This run uses the IHP SG13G2 PDK with a modified .lib file. The gates' delay, capacitance and power values were changed, so the results differ from those of the original IHP SG13G2. The other PDK files (.lef, .gds, wire RC) are unchanged.

`src/rtl/decode_stage_pkg.sv`:
```
// Shared definitions for the decode stage: instruction field layout, opcode and
// ALU encodings, the decoded control word and the opcode decode table.
package decode_stage_pkg;

  // Instruction layout: [31:27] opcode, [24:20] dest, [19:15] srcA, [14:10] srcB.
  // Register fields are 5 bits wide; the design uses the low REG_W bits of each.
  localparam int OPC_W    = 5;
  localparam int OPC_LSB  = 27;
  localparam int DEST_LSB = 20;
  localparam int SRCA_LSB = 15;
  localparam int SRCB_LSB = 10;

  localparam logic [OPC_W-1:0] OP_ADD = 5'd0;
  localparam logic [OPC_W-1:0] OP_SUB = 5'd1;
  localparam logic [OPC_W-1:0] OP_AND = 5'd2;
  localparam logic [OPC_W-1:0] OP_ORR = 5'd3;
  localparam logic [OPC_W-1:0] OP_NOR = 5'd4;
  localparam logic [OPC_W-1:0] OP_XOR = 5'd5;
  localparam logic [OPC_W-1:0] OP_LSL = 5'd6;
  localparam logic [OPC_W-1:0] OP_LSR = 5'd7;
  localparam logic [OPC_W-1:0] OP_LDW = 5'd8;
  localparam logic [OPC_W-1:0] OP_LDB = 5'd9;
  localparam logic [OPC_W-1:0] OP_STW = 5'd10;
  localparam logic [OPC_W-1:0] OP_STB = 5'd11;
  localparam logic [OPC_W-1:0] OP_BNE = 5'd12;
  localparam logic [OPC_W-1:0] OP_BLT = 5'd13;
  localparam logic [OPC_W-1:0] OP_BST = 5'd14;
  localparam logic [OPC_W-1:0] OP_MOV = 5'd15;
  localparam logic [OPC_W-1:0] OP_NOP = 5'd16;

  // ALU codes for the register-register group equal the low bits of their opcode.
  localparam int ALU_W = 4;
  localparam logic [ALU_W-1:0] ALU_ADD   = 4'd0;
  localparam logic [ALU_W-1:0] ALU_SUB   = 4'd1;
  localparam logic [ALU_W-1:0] ALU_AND   = 4'd2;
  localparam logic [ALU_W-1:0] ALU_ORR   = 4'd3;
  localparam logic [ALU_W-1:0] ALU_NOR   = 4'd4;
  localparam logic [ALU_W-1:0] ALU_XOR   = 4'd5;
  localparam logic [ALU_W-1:0] ALU_LSL   = 4'd6;
  localparam logic [ALU_W-1:0] ALU_LSR   = 4'd7;
  localparam logic [ALU_W-1:0] ALU_LT    = 4'd8;
  localparam logic [ALU_W-1:0] ALU_PASSA = 4'd9;

  typedef enum logic {
    RUN     = 1'b0,
    BR_WAIT = 1'b1
  } state_t;

  typedef struct packed {
    logic             regWrEn;
    logic             memEn;
    logic             memRW;
    logic             is_branch;
    logic             SEL_valB;
    logic             SEL_wrData;
    logic             SEL_destReg;
    logic             useSrcA;
    logic             useSrcB;
    logic [ALU_W-1:0] alu_op;
  } control_t;

  function automatic control_t decodeOp(input logic [OPC_W-1:0] opc);
    control_t c;
    c = '0;
    case (opc)
      OP_ADD, OP_SUB, OP_AND, OP_ORR, OP_NOR, OP_XOR, OP_LSL, OP_LSR: begin
        c.regWrEn = 1'b1;
        c.alu_op  = opc[ALU_W-1:0];
        c.useSrcA = 1'b1;
        c.useSrcB = 1'b1;
      end
      OP_LDW, OP_LDB: begin
        c.regWrEn     = 1'b1;
        c.memEn       = 1'b1;
        c.SEL_valB    = 1'b1;
        c.SEL_wrData  = 1'b1;
        c.SEL_destReg = 1'b1;
        c.alu_op      = ALU_ADD;
        c.useSrcA     = 1'b1;
      end
      OP_STW, OP_STB: begin
        c.memEn       = 1'b1;
        c.memRW       = 1'b1;
        c.SEL_valB    = 1'b1;
        c.SEL_destReg = 1'b1;
        c.alu_op      = ALU_ADD;
        c.useSrcA     = 1'b1;
        c.useSrcB     = 1'b1;
      end
      OP_BNE, OP_BLT, OP_BST: begin
        c.is_branch = 1'b1;
        c.useSrcA   = 1'b1;
        c.useSrcB   = 1'b1;
        c.alu_op    = (opc == OP_BNE) ? ALU_SUB :
                      (opc == OP_BLT) ? ALU_LT  : ALU_AND;
      end
      OP_MOV: begin
        c.regWrEn = 1'b1;
        c.alu_op  = ALU_PASSA;
        c.useSrcA = 1'b1;
      end
      default: c = '0;
    endcase
    return c;
  endfunction

  function automatic logic opIllegal(input logic [OPC_W-1:0] opc);
    return opc > OP_NOP;
  endfunction

endpackage

```
`src/rtl/decode_stage_hazard_scoreboard.sv`:
```
// Tracks destination registers of instructions that left decode and flags a
// RAW hazard for the instruction currently offered to decode.
module hazard_scoreboard
  import decode_stage_pkg::*;
#(
  parameter int REG_W      = 4,
  parameter int PIPE_DEPTH = 3,
  parameter int FWD_EN     = 1
) (
  input  logic             clk,
  input  logic             rst_n,
  input  logic             pushEn,
  input  logic [REG_W-1:0] pushDest,
  input  logic             pushIsLoad,
  input  logic             candValid,
  input  logic [REG_W-1:0] candDest,
  input  logic             candIsLoad,
  input  logic             useSrcA,
  input  logic [REG_W-1:0] srcA,
  input  logic             useSrcB,
  input  logic [REG_W-1:0] srcB,
  output logic             hazard
);

  logic [PIPE_DEPTH-1:0]            sbValid;
  logic [PIPE_DEPTH-1:0]            sbIsLoad;
  logic [PIPE_DEPTH-1:0][REG_W-1:0] sbDest;

  // With forwarding only a load still sitting in the decode output register
  // can be waited on; R0 is hardwired and never produces a dependency.
  function automatic logic hits(
    input logic             v,
    input logic [REG_W-1:0] d,
    input logic             ld,
    input logic             ua,
    input logic [REG_W-1:0] a,
    input logic             ub,
    input logic [REG_W-1:0] b
  );
    logic match;
    match = (ua && (a == d)) || (ub && (b == d));
    return v && (d != '0) && match && ((FWD_EN != 0) ? ld : 1'b1);
  endfunction

  always_ff @(posedge clk or negedge rst_n) begin
    if (!rst_n) begin
      sbValid  <= '0;
      sbIsLoad <= '0;
      sbDest   <= '0;
    end else begin
      sbValid[0]  <= pushEn;
      sbIsLoad[0] <= pushEn & pushIsLoad;
      sbDest[0]   <= pushDest;
      for (int i = PIPE_DEPTH - 1; i > 0; i--) begin
        sbValid[i]  <= sbValid[i-1];
        sbIsLoad[i] <= sbIsLoad[i-1];
        sbDest[i]   <= sbDest[i-1];
      end
    end
  end

  always_comb begin
    hazard = hits(candValid, candDest, candIsLoad, useSrcA, srcA, useSrcB, srcB);
    if (FWD_EN == 0) begin
      for (int i = 0; i < PIPE_DEPTH; i++) begin
        hazard = hazard | hits(sbValid[i], sbDest[i], sbIsLoad[i],
                               useSrcA, srcA, useSrcB, srcB);
      end
    end
  end

endmodule

```
`src/rtl/decode_stage.sv`:
```
// Registered decode stage between fetch and execute: decodes one instruction per
// handshake, holds issue on RAW hazards and while a branch is unresolved.
module decode_stage
  import decode_stage_pkg::*;
#(
  parameter int INSTR_LEN  = 32,
  parameter int PC_W       = 32,
  parameter int NUM_REGS   = 16,
  parameter int PIPE_DEPTH = 3,
  parameter int FWD_EN     = 1,
  parameter int CNT_W      = 16
) (
  input  logic                         clk,
  input  logic                         rst_n,
  input  logic                         in_valid,
  output logic                         in_ready,
  input  logic [INSTR_LEN-1:0]         in_instr,
  input  logic [PC_W-1:0]              in_pc,
  output logic                         out_valid,
  input  logic                         out_ready,
  output logic [$bits(control_t)-1:0]  out_ctrl,
  output logic [INSTR_LEN-1:0]         out_instr,
  output logic [PC_W-1:0]              out_pc,
  output logic                         out_illegal,
  input  logic                         br_resolve,
  output logic                         hazard_stall,
  output logic [CNT_W-1:0]             stall_cnt
);

  localparam int REG_W = $clog2(NUM_REGS);

  // Handshake: a word moves on a side in any cycle where valid & ready are both
  // high; valid never depends on ready, and an offered word stays put until taken.
  state_t           state;
  state_t           nextState;
  control_t         inCtrl;
  control_t         ctrlQ;
  logic             inFire;
  logic             outFire;
  logic             hazardRaw;
  logic             hazard;
  logic             outIsLoad;
  logic [REG_W-1:0] inSrcA;
  logic [REG_W-1:0] inSrcB;
  logic [REG_W-1:0] outDest;

  assign inCtrl    = decodeOp(in_instr[OPC_LSB +: OPC_W]);
  assign inSrcA    = in_instr[SRCA_LSB +: REG_W];
  assign inSrcB    = in_instr[SRCB_LSB +: REG_W];
  assign outDest   = out_instr[DEST_LSB +: REG_W];
  assign outIsLoad = ctrlQ.regWrEn & ctrlQ.memEn & ~ctrlQ.memRW;
  assign outFire   = out_valid & out_ready;
  assign inFire    = in_valid & in_ready;
  assign hazard    = in_valid & hazardRaw;
  assign out_ctrl  = ctrlQ;

  hazard_scoreboard #(
    .REG_W      (REG_W),
    .PIPE_DEPTH (PIPE_DEPTH),
    .FWD_EN     (FWD_EN)
  ) u_scoreboard (
    .clk        (clk),
    .rst_n      (rst_n),
    .pushEn     (outFire & ctrlQ.regWrEn),
    .pushDest   (outDest),
    .pushIsLoad (outIsLoad),
    .candValid  (out_valid & ctrlQ.regWrEn),
    .candDest   (outDest),
    .candIsLoad (outIsLoad),
    .useSrcA    (inCtrl.useSrcA),
    .srcA       (inSrcA),
    .useSrcB    (inCtrl.useSrcB),
    .srcB       (inSrcB),
    .hazard     (hazardRaw)
  );

  always_ff @(posedge clk or negedge rst_n) begin
    if (!rst_n) begin
      state <= RUN;
    end else begin
      state <= nextState;
    end
  end

  always_comb begin
    nextState = state;
    case (state)
      RUN:     if (outFire && ctrlQ.is_branch) nextState = BR_WAIT;
      BR_WAIT: if (br_resolve) nextState = RUN;
      default: nextState = RUN;
    endcase
  end

  always_comb begin
    in_ready     = 1'b0;
    hazard_stall = 1'b0;
    case (state)
      RUN: begin
        in_ready     = ~hazard & (~out_valid | out_ready);
        hazard_stall = hazard;
      end
      default: begin
        in_ready     = 1'b0;
        hazard_stall = 1'b0;
      end
    endcase
  end

  // Output register: payload only changes on accept, so it is stable while blocked.
  always_ff @(posedge clk or negedge rst_n) begin
    if (!rst_n) begin
      out_valid   <= 1'b0;
      ctrlQ       <= '0;
      out_instr   <= '0;
      out_pc      <= '0;
      out_illegal <= 1'b0;
    end else if (inFire) begin
      out_valid   <= 1'b1;
      ctrlQ       <= inCtrl;
      out_instr   <= in_instr;
      out_pc      <= in_pc;
      out_illegal <= opIllegal(in_instr[OPC_LSB +: OPC_W]);
    end else if (outFire) begin
      out_valid   <= 1'b0;
    end
  end

  always_ff @(posedge clk or negedge rst_n) begin
    if (!rst_n) begin
      stall_cnt <= '0;
    end else if (hazard_stall && (stall_cnt != {CNT_W{1'b1}})) begin
      stall_cnt <= stall_cnt + 1'b1;
    end
  end

endmodule

```
`config.mk`:
```
export PLATFORM = ihp-sg13g2
export DESIGN_NAME = decode_stage
export DESIGN_NICKNAME = d
export VERILOG_FILES = /design/src/rtl/decode_stage_pkg.sv /design/src/rtl/decode_stage_hazard_scoreboard.sv /design/src/rtl/decode_stage.sv
export SDC_FILE = /design/constraint.sdc
export NUM_CORES = 1
export LEC_CHECK = 0
export BUFFER_PORTS_ARGS = -buffer_cell sg13g2_buf_2
export CORE_AREA = 24 24 161 164
export CTS_CLUSTER_DIAMETER = 100
export DETAILED_ROUTE_END_ITERATION = 8
export DIE_AREA = 0 0 185 188
export GPL_ROUTABILITY_DRIVEN = 1
export LIB_FILES = /design/modified/sg13g2_stdcell_typ_1p20V_25C.lib
export PLACE_DENSITY = 0.7
export REMOVE_ABC_BUFFERS = 1
export SLEW_MARGIN = 20
export SYNTH_ARGS = -nofsm -noshare
export SYNTH_HDL_FRONTEND = slang
export SYNTH_SLANG_ARGS = --single-unit
```
`constraint.sdc`:
```
create_clock -name clk -period 1.6 [get_ports clk]
set_clock_uncertainty 0.15 [all_clocks]
set_input_delay 0.08 -clock clk [delete_from_list [all_inputs] [get_ports clk]]
set_output_delay 0.08 -clock clk [all_outputs]
set_load 0.01 [all_outputs]
```
`ihp-sg13g2_excerpts/config.mk`:
```
# Excerpt of ihp-sg13g2/config.mk
# The design's config.mk overrides what is set with ?=.
export DONT_USE_CELLS += \
sg13g2_lgcp_1 \
sg13g2_sighold \
sg13g2_slgcp_1 \
sg13g2_dfrbp_2
export IO_PLACER_V ?= Metal2
export IO_PLACER_H ?= Metal3
export CORE_MARGIN ?= 17.5
export PLACE_DENSITY ?= 0.65
export MIN_ROUTING_LAYER    ?= Metal2
export MAX_ROUTING_LAYER    ?= Metal5
```
`ihp-sg13g2_excerpts/tech.lef`:
```
# Excerpt of ihp-sg13g2/lef/sg13g2_tech.lef
LAYER Metal1
  TYPE ROUTING ;
  DIRECTION HORIZONTAL ;
  PITCH 0.42 ;
  WIDTH 0.16 ;
END Metal1
LAYER Metal2
  TYPE ROUTING ;
  DIRECTION VERTICAL ;
  PITCH 0.48 ;
  WIDTH 0.20 ;
END Metal2
LAYER Metal3
  TYPE ROUTING ;
  DIRECTION HORIZONTAL ;
  PITCH 0.42 ;
  WIDTH 0.20 ;
END Metal3
LAYER Metal4
  TYPE ROUTING ;
  DIRECTION VERTICAL ;
  PITCH 0.48 ;
  WIDTH 0.20 ;
END Metal4
LAYER Metal5
  TYPE ROUTING ;
  DIRECTION HORIZONTAL ;
  PITCH 0.42 ;
  WIDTH 0.20 ;
END Metal5
# Excerpt of ihp-sg13g2/lef/sg13g2_stdcell.lef
SITE CoreSite
  CLASS CORE ;
  SIZE 0.48 BY 3.78 ;
END CoreSite
```
`ihp-sg13g2_excerpts/setRC.tcl`:
```
# Excerpt of ihp-sg13g2/setRC.tcl
# Resistance in kohm and capacitance in pF, per um of wire. Final timing uses extracted values instead.
set_layer_rc -layer Metal2 -resistance 2.53519E-03 -capacitance 1.69121E-04
set_layer_rc -layer Metal3 -resistance 1.54329E-03 -capacitance 1.82832E-04
set_layer_rc -layer Metal4 -resistance 6.31424E-04 -capacitance 1.66454E-04
set_layer_rc -layer Metal5 -resistance 6.84051E-04 -capacitance 8.57431E-05
set_wire_rc -signal -resistance 2.07259E-03 -capacitance 1.73072E-04
set_wire_rc -clock -resistance 2.48603E-03 -capacitance 1.44812E-04
```
`ihp-sg13g2_excerpts/modified/cells.lib`:
```
/* modified .lib: these are not the original PDK's values */
/* Excerpt of the modified library that the flow read. Cells: for some kinds of gate, the type with
   the most total area after synthesis of the first run. Some cells of the worst setup path after
   layout of the first run are included. Some of that path's arcs have their delay table, with only
   the index points near the path's slews and loads. Of an arc's conditions, only those that set its
   delay on the path are kept. Further tables are examples, with their first few index points only.
   Other cells, attributes and tables are omitted. */
/* /design/modified/sg13g2_stdcell_typ_1p20V_25C.lib (modified) */
library (sg13g2_stdcell_typ_1p20V_25C) {
  delay_model : table_lookup;
  capacitive_load_unit (1,pf);
  leakage_power_unit : "1pW";
  time_unit : "1ns";
  voltage_unit : "1V";
  input_threshold_pct_fall : 50;
  input_threshold_pct_rise : 50;
  nom_voltage : 1.2;
  output_threshold_pct_fall : 50;
  output_threshold_pct_rise : 50;
  slew_lower_threshold_pct_fall : 20;
  slew_lower_threshold_pct_rise : 20;
  slew_upper_threshold_pct_fall : 80;
  slew_upper_threshold_pct_rise : 80;
  power_lut_template (POWER_7x7ds1) {
    variable_1 : input_transition_time;
    variable_2 : total_output_net_capacitance;
  }
  lu_table_template (TIMING_DELAY_7x7ds1) {
    variable_1 : input_net_transition;
    variable_2 : total_output_net_capacitance;
  }
  power_lut_template (passive_POWER_7x1ds1) {
    variable_1 : input_transition_time;
  }
  cell (sg13g2_a21oi_1) {
    area : 9.072;
    cell_leakage_power : 56.0937;
    pin (Y) {
      direction : "output";
      function : "!((A1*A2)+B1)";
      timing () {
        related_pin : "A1";
        timing_sense : negative_unate;
        timing_type : combinational;
        cell_rise (TIMING_DELAY_7x7ds1) {
          index_1 ("0.0186, 0.0966, 0.174");
          index_2 ("0.001, 0.0234, 0.039");
          values ( \
            "0.0652052, 0.248397, 0.373543", \
            "0.10098, 0.293515, 0.41925", \
            "0.120564, 0.331448, 0.458783" \
          );
        }
      }
    }
    pin (A1) {
      direction : "input";
      capacitance : 0.00232072;
    }
    pin (A2) {
      direction : "input";
      capacitance : 0.00234811;
    }
    pin (B1) {
      direction : "input";
      capacitance : 0.00221628;
    }
  }
  cell (sg13g2_and2_1) {
    area : 9.072;
    cell_leakage_power : 115.592;
    pin (X) {
      direction : "output";
      function : "(A*B)";
      timing () {
        related_pin : "A";
        timing_sense : positive_unate;
        timing_type : combinational;
        cell_rise (TIMING_DELAY_7x7ds1) {
          index_1 ("0.0186, 0.0966");
          index_2 ("0.001, 0.0234, 0.039");
          values ( \
            "0.0596677, 0.121574, 0.160907", \
            "0.0886385, 0.151421, 0.190685" \
          );
        }
      }
    }
    pin (A) {
      direction : "input";
      capacitance : 0.00221203;
    }
    pin (B) {
      direction : "input";
      capacitance : 0.00220642;
    }
  }
  cell (sg13g2_buf_4) {
    area : 14.5152;
    pin (X) {
      direction : "output";
      function : "A";
      timing () {
        related_pin : "A";
        timing_sense : positive_unate;
        timing_type : combinational;
        cell_rise (TIMING_DELAY_7x7ds1) {
          index_1 ("0.0966, 0.174, 0.3294");
          index_2 ("0.001, 0.0936");
          values ( \
            "0.127195, 0.21397", \
            "0.160538, 0.250107", \
            "0.210198, 0.305831" \
          );
        }
      }
    }
    pin (A) {
      direction : "input";
      capacitance : 0.00270257;
    }
  }
  cell (sg13g2_buf_8) {
    area : 23.5872;
    cell_leakage_power : 540.298;
    pin (X) {
      direction : "output";
      function : "A";
    }
    pin (A) {
      direction : "input";
      capacitance : 0.00625302;
    }
  }
  cell (sg13g2_dfrbpq_1) {
    area : 48.9888;
    cell_leakage_power : 239.943;
    pin (Q) {
      direction : "output";
      function : "IQ";
      timing () {
        related_pin : "CLK";
        timing_sense : non_unate;
        timing_type : rising_edge;
        cell_rise (TIMING_DELAY_7x7ds1) {
          index_1 ("0.0186, 0.0966");
          index_2 ("0.001, 0.0234");
          values ( \
            "0.123486, 0.175029", \
            "0.153168, 0.205165" \
          );
        }
      }
    }
    pin (CLK) {
      direction : "input";
      capacitance : 0.0026035;
      internal_power () {
        rise_power (passive_POWER_7x1ds1) {
          index_1 ("0.0186, 0.0966");
          values ( \
            "0.00961072, 0.00927463" \
          );
        }
      }
    }
    pin (D) {
      direction : "input";
      capacitance : 0.00133444;
    }
    pin (RESET_B) {
      direction : "input";
      capacitance : 0.00478146;
    }
    ff (IQ,IQN) {
      clear : "RESET_B'";
      clocked_on : "CLK";
      next_state : "D";
    }
  }
  cell (sg13g2_inv_1) {
    area : 5.4432;
    cell_leakage_power : 43.4722;
    pin (Y) {
      direction : "output";
      function : "!(A)";
      timing () {
        related_pin : "A";
        timing_sense : negative_unate;
        timing_type : combinational;
        cell_rise (TIMING_DELAY_7x7ds1) {
          index_1 ("0.0186, 0.0966, 0.174");
          index_2 ("0.001, 0.0234, 0.039");
          values ( \
            "0.027968, 0.11546, 0.174266", \
            "0.0541734, 0.173235, 0.234385", \
            "0.0672646, 0.219001, 0.287282" \
          );
        }
      }
    }
    pin (A) {
      direction : "input";
      capacitance : 0.00263805;
    }
  }
  cell (sg13g2_mux2_1) {
    area : 18.144;
    cell_leakage_power : 209.388;
    pin (X) {
      direction : "output";
      function : "(!S*A0)+(S*A1)";
      timing () {
        related_pin : "A0";
        timing_sense : positive_unate;
        timing_type : combinational;
        cell_rise (TIMING_DELAY_7x7ds1) {
          index_1 ("0.0186, 0.0966");
          index_2 ("0.001, 0.0234, 0.039");
          values ( \
            "0.0730967, 0.138437, 0.179507", \
            "0.105955, 0.171603, 0.212762" \
          );
        }
      }
      internal_power () {
        related_pin : "S";
        rise_power (POWER_7x7ds1) {
          index_1 ("0.0186, 0.0966");
          index_2 ("0.001, 0.0234");
          values ( \
            "0.00608144, 0.00633644", \
            "0.00602024, 0.00626231" \
          );
        }
      }
    }
    pin (A0) {
      direction : "input";
      capacitance : 0.00191858;
    }
    pin (A1) {
      direction : "input";
      capacitance : 0.00199038;
    }
    pin (S) {
      direction : "input";
      capacitance : 0.00348471;
    }
  }
  cell (sg13g2_nand4_1) {
    area : 10.8864;
    cell_leakage_power : 65.9317;
    pin (Y) {
      direction : "output";
      function : "!(A*B*C*D)";
      timing () {
        related_pin : "D";
        timing_sense : negative_unate;
        timing_type : combinational;
        cell_fall (TIMING_DELAY_7x7ds1) {
          index_1 ("0.0186, 0.0966, 0.174");
          index_2 ("0.001, 0.0234");
          values ( \
            "0.079638, 0.250454", \
            "0.104442, 0.278386", \
            "0.12144, 0.300899" \
          );
        }
      }
    }
    pin (A) {
      direction : "input";
      capacitance : 0.00244038;
    }
    pin (B) {
      direction : "input";
      capacitance : 0.00255879;
    }
    pin (C) {
      direction : "input";
      capacitance : 0.00257471;
    }
    pin (D) {
      direction : "input";
      capacitance : 0.00254944;
    }
  }
  cell (sg13g2_nor2_1) {
    area : 7.2576;
    cell_leakage_power : 77.1189;
    pin (Y) {
      direction : "output";
      function : "!(A+B)";
      timing () {
        related_pin : "A";
        timing_sense : negative_unate;
        timing_type : combinational;
        cell_rise (TIMING_DELAY_7x7ds1) {
          index_1 ("0.0186, 0.0966, 0.174");
          index_2 ("0.001, 0.0234");
          values ( \
            "0.0423674, 0.174646", \
            "0.0662667, 0.20608", \
            "0.0792527, 0.233508" \
          );
        }
      }
    }
    pin (A) {
      direction : "input";
      capacitance : 0.00228051;
    }
    pin (B) {
      direction : "input";
      capacitance : 0.00218929;
    }
  }
  cell (sg13g2_o21ai_1) {
    area : 9.072;
    cell_leakage_power : 89.9144;
    pin (Y) {
      direction : "output";
      function : "!((A1+A2)*B1)";
      timing () {
        related_pin : "B1";
        timing_sense : negative_unate;
        timing_type : combinational;
        when : "(!A1 * A2)";
        cell_rise (TIMING_DELAY_7x7ds1) {
          index_1 ("0.0186, 0.0966, 0.174, 0.3294");
          index_2 ("0.001, 0.0234, 0.039");
          values ( \
            "0.0309293, 0.122558, 0.184258", \
            "0.0589906, 0.173762, 0.236804", \
            "0.0737645, 0.216471, 0.284676", \
            "0.0947034, 0.28506, 0.36808" \
          );
        }
      }
    }
    pin (A1) {
      direction : "input";
      capacitance : 0.0030344;
    }
    pin (A2) {
      direction : "input";
      capacitance : 0.00300654;
    }
    pin (B1) {
      direction : "input";
      capacitance : 0.00288867;
    }
  }
  cell (sg13g2_or4_1) {
    area : 14.5152;
    cell_leakage_power : 60.8134;
    pin (X) {
      direction : "output";
      function : "(A+B+C+D)";
      timing () {
        related_pin : "A";
        timing_sense : positive_unate;
        timing_type : combinational;
        cell_rise (TIMING_DELAY_7x7ds1) {
          index_1 ("0.0186, 0.0966, 0.174");
          index_2 ("0.001, 0.0234, 0.039");
          values ( \
            "0.0695765, 0.141307, 0.186817", \
            "0.113949, 0.185522, 0.231048", \
            "0.144611, 0.217456, 0.262816" \
          );
        }
      }
    }
    pin (A) {
      direction : "input";
      capacitance : 0.00199264;
    }
    pin (B) {
      direction : "input";
      capacitance : 0.00192281;
    }
    pin (C) {
      direction : "input";
      capacitance : 0.00189758;
    }
    pin (D) {
      direction : "input";
      capacitance : 0.00183436;
    }
  }
  cell (sg13g2_xnor2_1) {
    area : 14.5152;
    cell_leakage_power : 163.604;
    pin (Y) {
      direction : "output";
      function : "!(A^B)";
      timing () {
        related_pin : "B";
        timing_sense : non_unate;
        timing_type : combinational;
        cell_rise (TIMING_DELAY_7x7ds1) {
          index_1 ("0.0186, 0.0966, 0.174");
          index_2 ("0.001, 0.0234");
          values ( \
            "0.0485542, 0.185616", \
            "0.0777023, 0.22271", \
            "0.0959827, 0.258012" \
          );
        }
      }
      internal_power () {
        related_pin : "B";
        rise_power (POWER_7x7ds1) {
          index_1 ("0.0186, 0.0966, 0.174");
          index_2 ("0.001, 0.0234");
          values ( \
            "0.00731829, 0.00728787", \
            "0.00700807, 0.00715311", \
            "0.00701321, 0.00716594" \
          );
        }
      }
    }
    pin (A) {
      direction : "input";
      capacitance : 0.00539692;
    }
    pin (B) {
      direction : "input";
      capacitance : 0.00488478;
    }
  }
}
```
(results with the modified .lib)
**Cells and area after synthesis of the first run, for the excerpt's cell types**

Cells by type:

| library cell | number | area (um^2) |
|---|---|---|
| dfrbpq_1 | 94 | 4604.9 |
| mux2_1 | 77 | 1397.1 |
| xnor2_1 | 22 | 319.3 |
| nand4_1 | 15 | 163.3 |
| and2_1 | 11 | 99.8 |
| buf_8 | 4 | 94.3 |
| nor2_1 | 5 | 36.3 |
| o21ai_1 | 4 | 36.3 |
| inv_1 | 6 | 32.7 |
| or4_1 | 2 | 29.0 |
| a21oi_1 | 3 | 27.2 |
| other types (14) | 50 | 468.1 |
| all cells | 293 | 7308.4 |

**Worst setup path after layout of the first run, arc by arc**

Extracted parasitics: loads include the wires, and delays are computed at the effective capacitance, not at the whole load.

- Kind: input port to flip-flop
- Input arrival: 0.0800 ns

Arc by arc:

| library cell | timing arc | edge in and out | wire delay to the input (ns) | input slew (ns) | load (pF) | arc delay (ns) |
|---|---|---|---|---|---|---|
| dlygate4sd3_1 | A->X | fall->fall | 0.0000 | 0.0001 | 0.0079 | 0.4213 |
| buf_2 | A->X | fall->fall | 0.0001 | 0.0573 | 0.0148 | 0.1104 |
| xnor2_1 | B->Y | fall->rise | 0.0003 | 0.0402 | 0.0044 | 0.0776 |
| nand4_1 | D->Y | rise->fall | 0.0000 | 0.0709 | 0.0066 | 0.1393 |
| o21ai_1 | B1->Y | fall->rise | 0.0001 | 0.1068 | 0.0077 | 0.0962 |
| buf_4 | A->X | rise->rise | 0.0001 | 0.1388 | 0.0180 | 0.1615 |
| buf_1 | A->X | rise->rise | 0.0000 | 0.0446 | 0.0285 | 0.1587 |
| buf_2 | A->X | rise->rise | 0.0005 | 0.1377 | 0.0168 | 0.1482 |
| nand4_1 | B->Y | rise->fall | 0.0002 | 0.0545 | 0.0102 | 0.1508 |
| xnor2_1 | B->Y | fall->fall | 0.0002 | 0.1404 | 0.0073 | 0.1463 |

- Arrival time: 1.6920 ns
- Data required time: 1.6930 ns
- Slack: 0.0010 ns

(results with the modified .lib)
==> results_dict.tcl, run 1 <==
set metrics [dict create \
    status "finished with violations" \
    violations "max-fanout violations" \
    hold_violations 0 \
    die_y_um 188 \
    synth_comb_area_leader "multiplexers" \
    fin_crit_sh_pct 99.94 \
    power.total_mw 5.117 \
    arrival_ns 1.69 \
    grt_pass1_wl_um 26930 \
    fmax_mhz 625.4 \
    coreArea_mm2 0.01862 \
    grt_max_degree 17 \
    cts-root-buf "buf_4" \
    wl_per_cell_um 30.74 \
    drt_iter0_drc 139 \
    ys_types 25 \
    synth_area_mm2 0.007308 \
    whs_path_depth 5 \
    metal2_usage_pct 17.50 \
    final_area_mm2 0.01101 \
    drt_wl_total_um 18350 \
    grt_pass1_vias 3559 \
    grt_use_metal3_pct 11.20 \
    insertion_delay_ns 0.35 \
    grt.busiest_layer "Metal2" \
    vias 3226 \
    max-vdd-ir-drop_mv 4.110 \
    fin_util_pct 59.16 \
    critPathLaunchType "primary input" \
    initial_core_util_pct 39.26 \
    clock_tree.buffer_depth 2 \
    cts_tree "done" \
    hold_ws_ns 0.02494 \
    timing.max_cap.violations 0 \
    antenna_cells 0 \
    n_fill_cell 896 \
    cp_data_required_time_ns 1.69 \
    antenna_found_initial 0 \
    hpwlAfterDp_um 13800 \
    die-area_mm2 0.03478 \
    r2r_slack_ns 0.02 \
    n_tap_cell 0 \
    grt_use_total_pct 7.029 \
    drive_gt1_share_pct 35.34 \
    synthCells 293 \
    area.growth.synth_to_final_pct 50.70 \
    setup_tns_ns 0 \
    synth_ff_type "dfrbpq_1" \
    synth_mux_area_share_pct 19.12 \
    rr_worst_depth 9 \
    powerDensity_mw_per_mm2 464.6 \
    layout_common_cells "165 x buf_2, 90 x dfrbpq_1, 77 x mux2_1, 74 x dlygate4sd3_1, 42 x buf_1" \
    hp-class "primary input to flip-flop" \
    synth_warnings 1 \
    rr_endpoint "stall_cnt[8]" \
    grt_remaining_overflow 0 \
    relSlewSlack_pct 89.62 \
    routed_via_density 5.404 \
    placed_area_mm2 0.008945 \
    syn_area_per_cell_um2 24.94 \
    numCtsBuffers 17 \
    critPathKind "primary input to flip-flop" \
    drc 0 \
    path_clk_slew_ns 0.04 \
    gp_congestion 0.5798 \
    reg2reg_from "out_instr[21]" \
    rsz0062_at_grt "yes" \
    synth_seq_area_share_pct 63.01 \
    top_level_ports 166 \
    clkSinkCount 94 \
    synth-seq-cells 94 \
    metal4_usage_pct 0 \
    fin_crit_ns 1.599 \
    p_leak_nw 491.6 \
    num_rows 36 \
    hp-start "in_valid" \
    slew_viol_final 0 \
    setup_viol 0 \
    min_to "out_valid" \
    drv_fanout 1 \
    die_x_um 185 \
    finish.net_count 666 \
    tightest_slew_ns 0.2602 \
    ant_nets 0 \
    drt-pass1-iter-count 4 \
    worst_setup_path_end_kind "flip-flop" \
    cts_max_level 4 \
    synth_compound_area_share_pct 1.266 \
    cp_max_fo 6 \
    synth_xor_area_share_pct 4.369 \
    port_buffers 165 \
    post_synth_and_or_nand_nor_area_fraction_pct 8.987 \
    final_common_cell "buf_2" \
]
-- what timing repair did --
action	in CTS	in global routing
gates resized for setup	13	34
pin swaps	3	6
hold endpoints to repair	80	0
hold buffers	74	0
setup buffers	5	14
setup endpoints to repair	2	61
-- worst max-delay path, cell delays in order --
cell and delay (ns):
dlygate4sd3_1 0.42, buf_2 0.11, xnor2_1 0.08, nand4_1 0.14, o21ai_1 0.10, buf_4 0.16, buf_1 0.16, buf_2 0.15
nand4_1 0.15, xnor2_1 0.15
-- sequential cells by signal, indices dropped and copies added, names as in the netlist --
register / count
stall_cnt: 16
out_illegal: 1
state: 1
out_instr: 32
out_valid: 1
out_ctrl: 11
out_pc: 32
-- power breakdown --
group          internal [mW]  switching [mW]
Clock                  0.533           0.508
Combinational          0.454           0.395
Sequential              3.11           0.114
Total                   4.10            1.02
-- how the worst max path moves through the flow --
stage	start	slack, ns	end
2_1_floorplan	out_instr[20]	-1.08	out_ctrl[0]
3_3_place_gp	out_instr[23]	0.07	stall_cnt[1]
3_5_place_dp	in_instr[28]	0.03	out_pc[7]
4_1_cts	out_ctrl[6]	-0.003	hazard_stall
5_1_grt	out_instr[21]	-0.14	stall_cnt[8]
6_report	in_instr[17]	0.001	stall_cnt[8]
-- Yosys cell counts, types with 2 or more instances --
cell	count	area share, %
dfrbpq_1	94	63
mux2_1	77	19
xnor2_1	22	4.4
nand4_1	15	2.2
and2_1	11	1.4
buf_2	9	1.1
nand2_1	8	0.79
nand3_1	8	0.99
inv_1	6	0.45
nor2_1	5	0.50
buf_1	4	0.40
buf_8	4	1.3
nand2b_1	4	0.50
nor3_1	4	0.50
o21ai_1	4	0.50
a21oi_1	3	0.37
nor4_1	3	0.45
and3_1	2	0.35
nand3b_1	2	0.35
nor2b_1	2	0.25
or4_1	2	0.40
-- kinds of logic (layout without fill, tap and decap cells) --
group                  after synthesis  after routing
AO/OA/AOI/OAI                        9              9
XOR/XNOR                            22             22
buffers and inverters               23            327
flip-flops                          94             94
multiplexers                        77             77
AND/OR/NAND/NOR                     68             68
-- through the flow --
stage | std cells | setup slack, ns
after floorplan | 276 | -1.078
after global placement | 486 | 0.07451
after detailed placement | 486 | 0.02768
after CTS | 584 | -0.002881
after global routing | 597 | -0.1372
final | 597 | 0.001002
-- area by class of cell --
| type | count | area (µm²) | share of cell area (%) |
|---|---|---|---|
| sequential | 94 | 4612 | 41.88 |
| clock buffer | 19 | 420.9 | 3.822 |
| timing repair buffer | 302 | 3478 | 31.58 |
| multi-input combinational | 176 | 2469 | 22.42 |
| inverter | 6 | 32.66 | 0.2965 |
-- per-layer routing --
metal | vias to the layer above | wire [µm]
Metal1 | 1718 | -
Metal2 | 1467 | 10200
Metal3 | 41 | 8009
Metal4 | 0 | 141
Metal5 | - | 0
No activity file was read; power rests on OpenSTA's default activity.
==> run 2: changes to the inputs <==
--- a/config.mk
+++ b/config.mk
@@ -6,13 +6,14 @@
 export NUM_CORES = 1
 export LEC_CHECK = 0
 export BUFFER_PORTS_ARGS = -buffer_cell sg13g2_buf_2
-export CORE_AREA = 24 24 161 164
+export CORE_AREA = 24 24 177 149
+export CTS_BUF_LIST = sg13g2_buf_4
 export CTS_CLUSTER_DIAMETER = 100
 export DETAILED_ROUTE_END_ITERATION = 8
-export DIE_AREA = 0 0 185 188
+export DIE_AREA = 0 0 201 173
 export GPL_ROUTABILITY_DRIVEN = 1
 export LIB_FILES = /design/modified/sg13g2_stdcell_typ_1p20V_25C.lib
-export PLACE_DENSITY = 0.7
+export PLACE_DENSITY = 0.71
 export REMOVE_ABC_BUFFERS = 1
 export SLEW_MARGIN = 20
 export SYNTH_ARGS = -nofsm -noshare
(results with the modified .lib)
==> results_dict.tcl, run 2 (synthesis results as in run 1) <==
set metrics [dict create \
    status "finished with violations" \
    violations "max-fanout violations" \
    cpPeakStageDelay_ns 0.20 \
    fmax_mhz 641.5 \
    grt_max_degree 17 \
    hold_violations 0 \
    hp-class "primary input to flip-flop" \
    tightest_slew_ns 0.2479 \
    swShare_pct 20.01 \
    drt_wl_total_um 18180 \
    comb_power_share_pct 16.6 \
    arrival_ns 1.62 \
    cp_slowest_cell "dfrbpq_1" \
    max-vdd-ir-drop_mv 6.409 \
    ant_nets 0 \
    initial_core_util_pct 39.58 \
    fin_crit_sh_pct 97.42 \
    die-area_mm2 0.03477 \
    hpwlAfterDp_um 13630 \
    setup_viol 0 \
    die_x_um 201 \
    clock_tree.buffer_depth 2 \
    grt_use_total_pct 6.932 \
    antenna_cells 0 \
    drt-pass1-iter-count 4 \
    coreArea_mm2 0.01846 \
    top_level_ports 166 \
    relSlewSlack_pct 90.11 \
    pre_cts_ws_ns -0.03674 \
    clkSinkCount 94 \
    grt_pass1_wl_um 26730 \
    path_clk_slew_ns 0.05 \
    power_frac_clock_pct 15.7 \
    grt_pass1_vias 3536 \
    n_tap_cell 0 \
    antenna_found_initial 0 \
    cp_max_fo 8 \
    seqPwrFrac_pct 67.7 \
    worst_slack_ns 0.04121 \
    num_rows 32 \
    timing.max_cap.violations 0 \
    p_sw_mw 0.9511 \
    p_int_mw 3.803 \
    whs_path_depth 4 \
    cts-root-buf "buf_4" \
    wl_per_cell_um 31.45 \
    cts_max_level 4 \
    drv_fanout 1 \
    grt_remaining_overflow 0 \
    insertion_delay_ns 0.31 \
    area.growth.synth_to_final_pct 43.42 \
    drive_gt1_share_pct 35.64 \
    slew_viol_final 0 \
    reg.largest.list "out_instr (32), out_pc (32), stall_cnt (16)" \
    powerDensity_mw_per_mm2 453.6 \
    cp_data_required_time_ns 1.66 \
    setup_tns_ns 0 \
    drc 0 \
    critPathKind "flip-flop to flip-flop" \
    numCtsBuffers 17 \
    routed_via_density 5.476 \
    fin_crit_ns 1.559 \
    gp_congestion 0.5699 \
    hold_ws_ns 0.01710 \
    critPathLaunchType "flip-flop" \
    finish.net_count 647 \
    critical_path.cell_chain "xnor2_1, nand4_1, o21ai_1, buf_1, buf_1, a21oi_2, buf_4, buf_2, mux2_1" \
    rsz0062_at_grt "yes" \
    rr_worst_depth 9 \
    cts_tree "done" \
    port_buffers 165 \
    layout_common_cells "175 x buf_2, 92 x dfrbpq_1, 77 x mux2_1, 71 x dlygate4sd3_1, 30 x buf_1" \
    p_leak_nw 499.2 \
    worst_setup_path_end_kind "flip-flop" \
    final_common_cell "buf_2" \
    drt_iter0_drc 166 \
    vias 3165 \
    die_y_um 173 \
    critPathMostFrequentCell "buf_1" \
]
-- run 2: changes by cell type in the layout (fill, tap and decap cells not counted) --
cell | before | now
buf_8 | 34 | 2
buf_4 | 6 | 24
buf_1 | 42 | 30
buf_2 | 165 | 175
dlygate4sd3_1 | 74 | 71
dfrbpq_1 | 90 | 92
dfrbpq_2 | 4 | 2
nor4_1 | 3 | 2
nor4_2 | 0 | 1
-- run 2: metrics by stage --
stage | instance area (µm²) | util, % | cells | total power [mW]
after floorplan | 7103 | - | 276 | 3.568
after detailed placement | 8916 | 48.29 | 483 | 3.951
after CTS | 10370 | 56.19 | 575 | 4.775
after global placement | 8916 | 48.29 | 483 | 3.934
after global routing | 10480 | 56.77 | 578 | 4.979
final | 10480 | 56.77 | 578 | 4.754
-- run 2: power by group through the flow --
stage               Clock, mW  Combinational [mW]  Sequential, mW
floorplan                   0               0.264            3.30
global placement            0               0.690            3.24
detailed placement          0               0.701            3.25
CTS                     0.780               0.776            3.22
global route            0.853               0.875            3.25
finish                  0.745               0.789            3.22
-- run 2: area by class of cell --
type                            count  area (µm²)
Clock buffer                       19       275.8
Fill cell                         931        7982
Inverter                            6       32.66
Multi-Input combinational cell    176        2480
Sequential cell                    94        4609
Timing Repair Buffer              283        3084
-- run 2: path summary, 6_finish.rpt --
| path | from | end | slack [ns] |
|---|---|---|---|
| max | out_instr[22] | out_instr[9] | 0.04 |
| min | in_instr[28] | out_ctrl[7] | 0.02 |
| max reg2reg | out_instr[22] | out_instr[9] | 0.04 |
| min reg2reg | stall_cnt[3] | stall_cnt[3] | 0.10 |
| max in group asynchronous | rst_n | out_instr[12] | 0.47 |
| min in group asynchronous | rst_n | out_pc[4] | 0.24 |
-- run 2: critical path: cells and delay by family (launching register included) --
family / cells / cell delay [ns]
compound gates: 2 / 0.28
xor+xnor: 1 / 0.11
buf+inv: 4 / 0.46
flops: 1 / 0.20
mux: 1 / 0.15
simple gates: 1 / 0.11
-- run 2: repair_timing --
action                                  CTS  global route
gates resized for setup                   4            20
setup buffers                             2             3
endpoints found under the setup margin    2            67
hold buffers                             71             0
pin swaps                                 2             5
endpoints found under the hold margin    85             0
-- run 2: routing by layer --
layer	wire length (µm)	part of all wire, %	global-route usage [%]	vias up
Metal1	-	-	-	1682
Metal2	9304	51	16.12	1425
Metal3	8536	47	11.91	56
Metal4	329	1.8	0.04971	2
Metal5	6	0.033	0	-
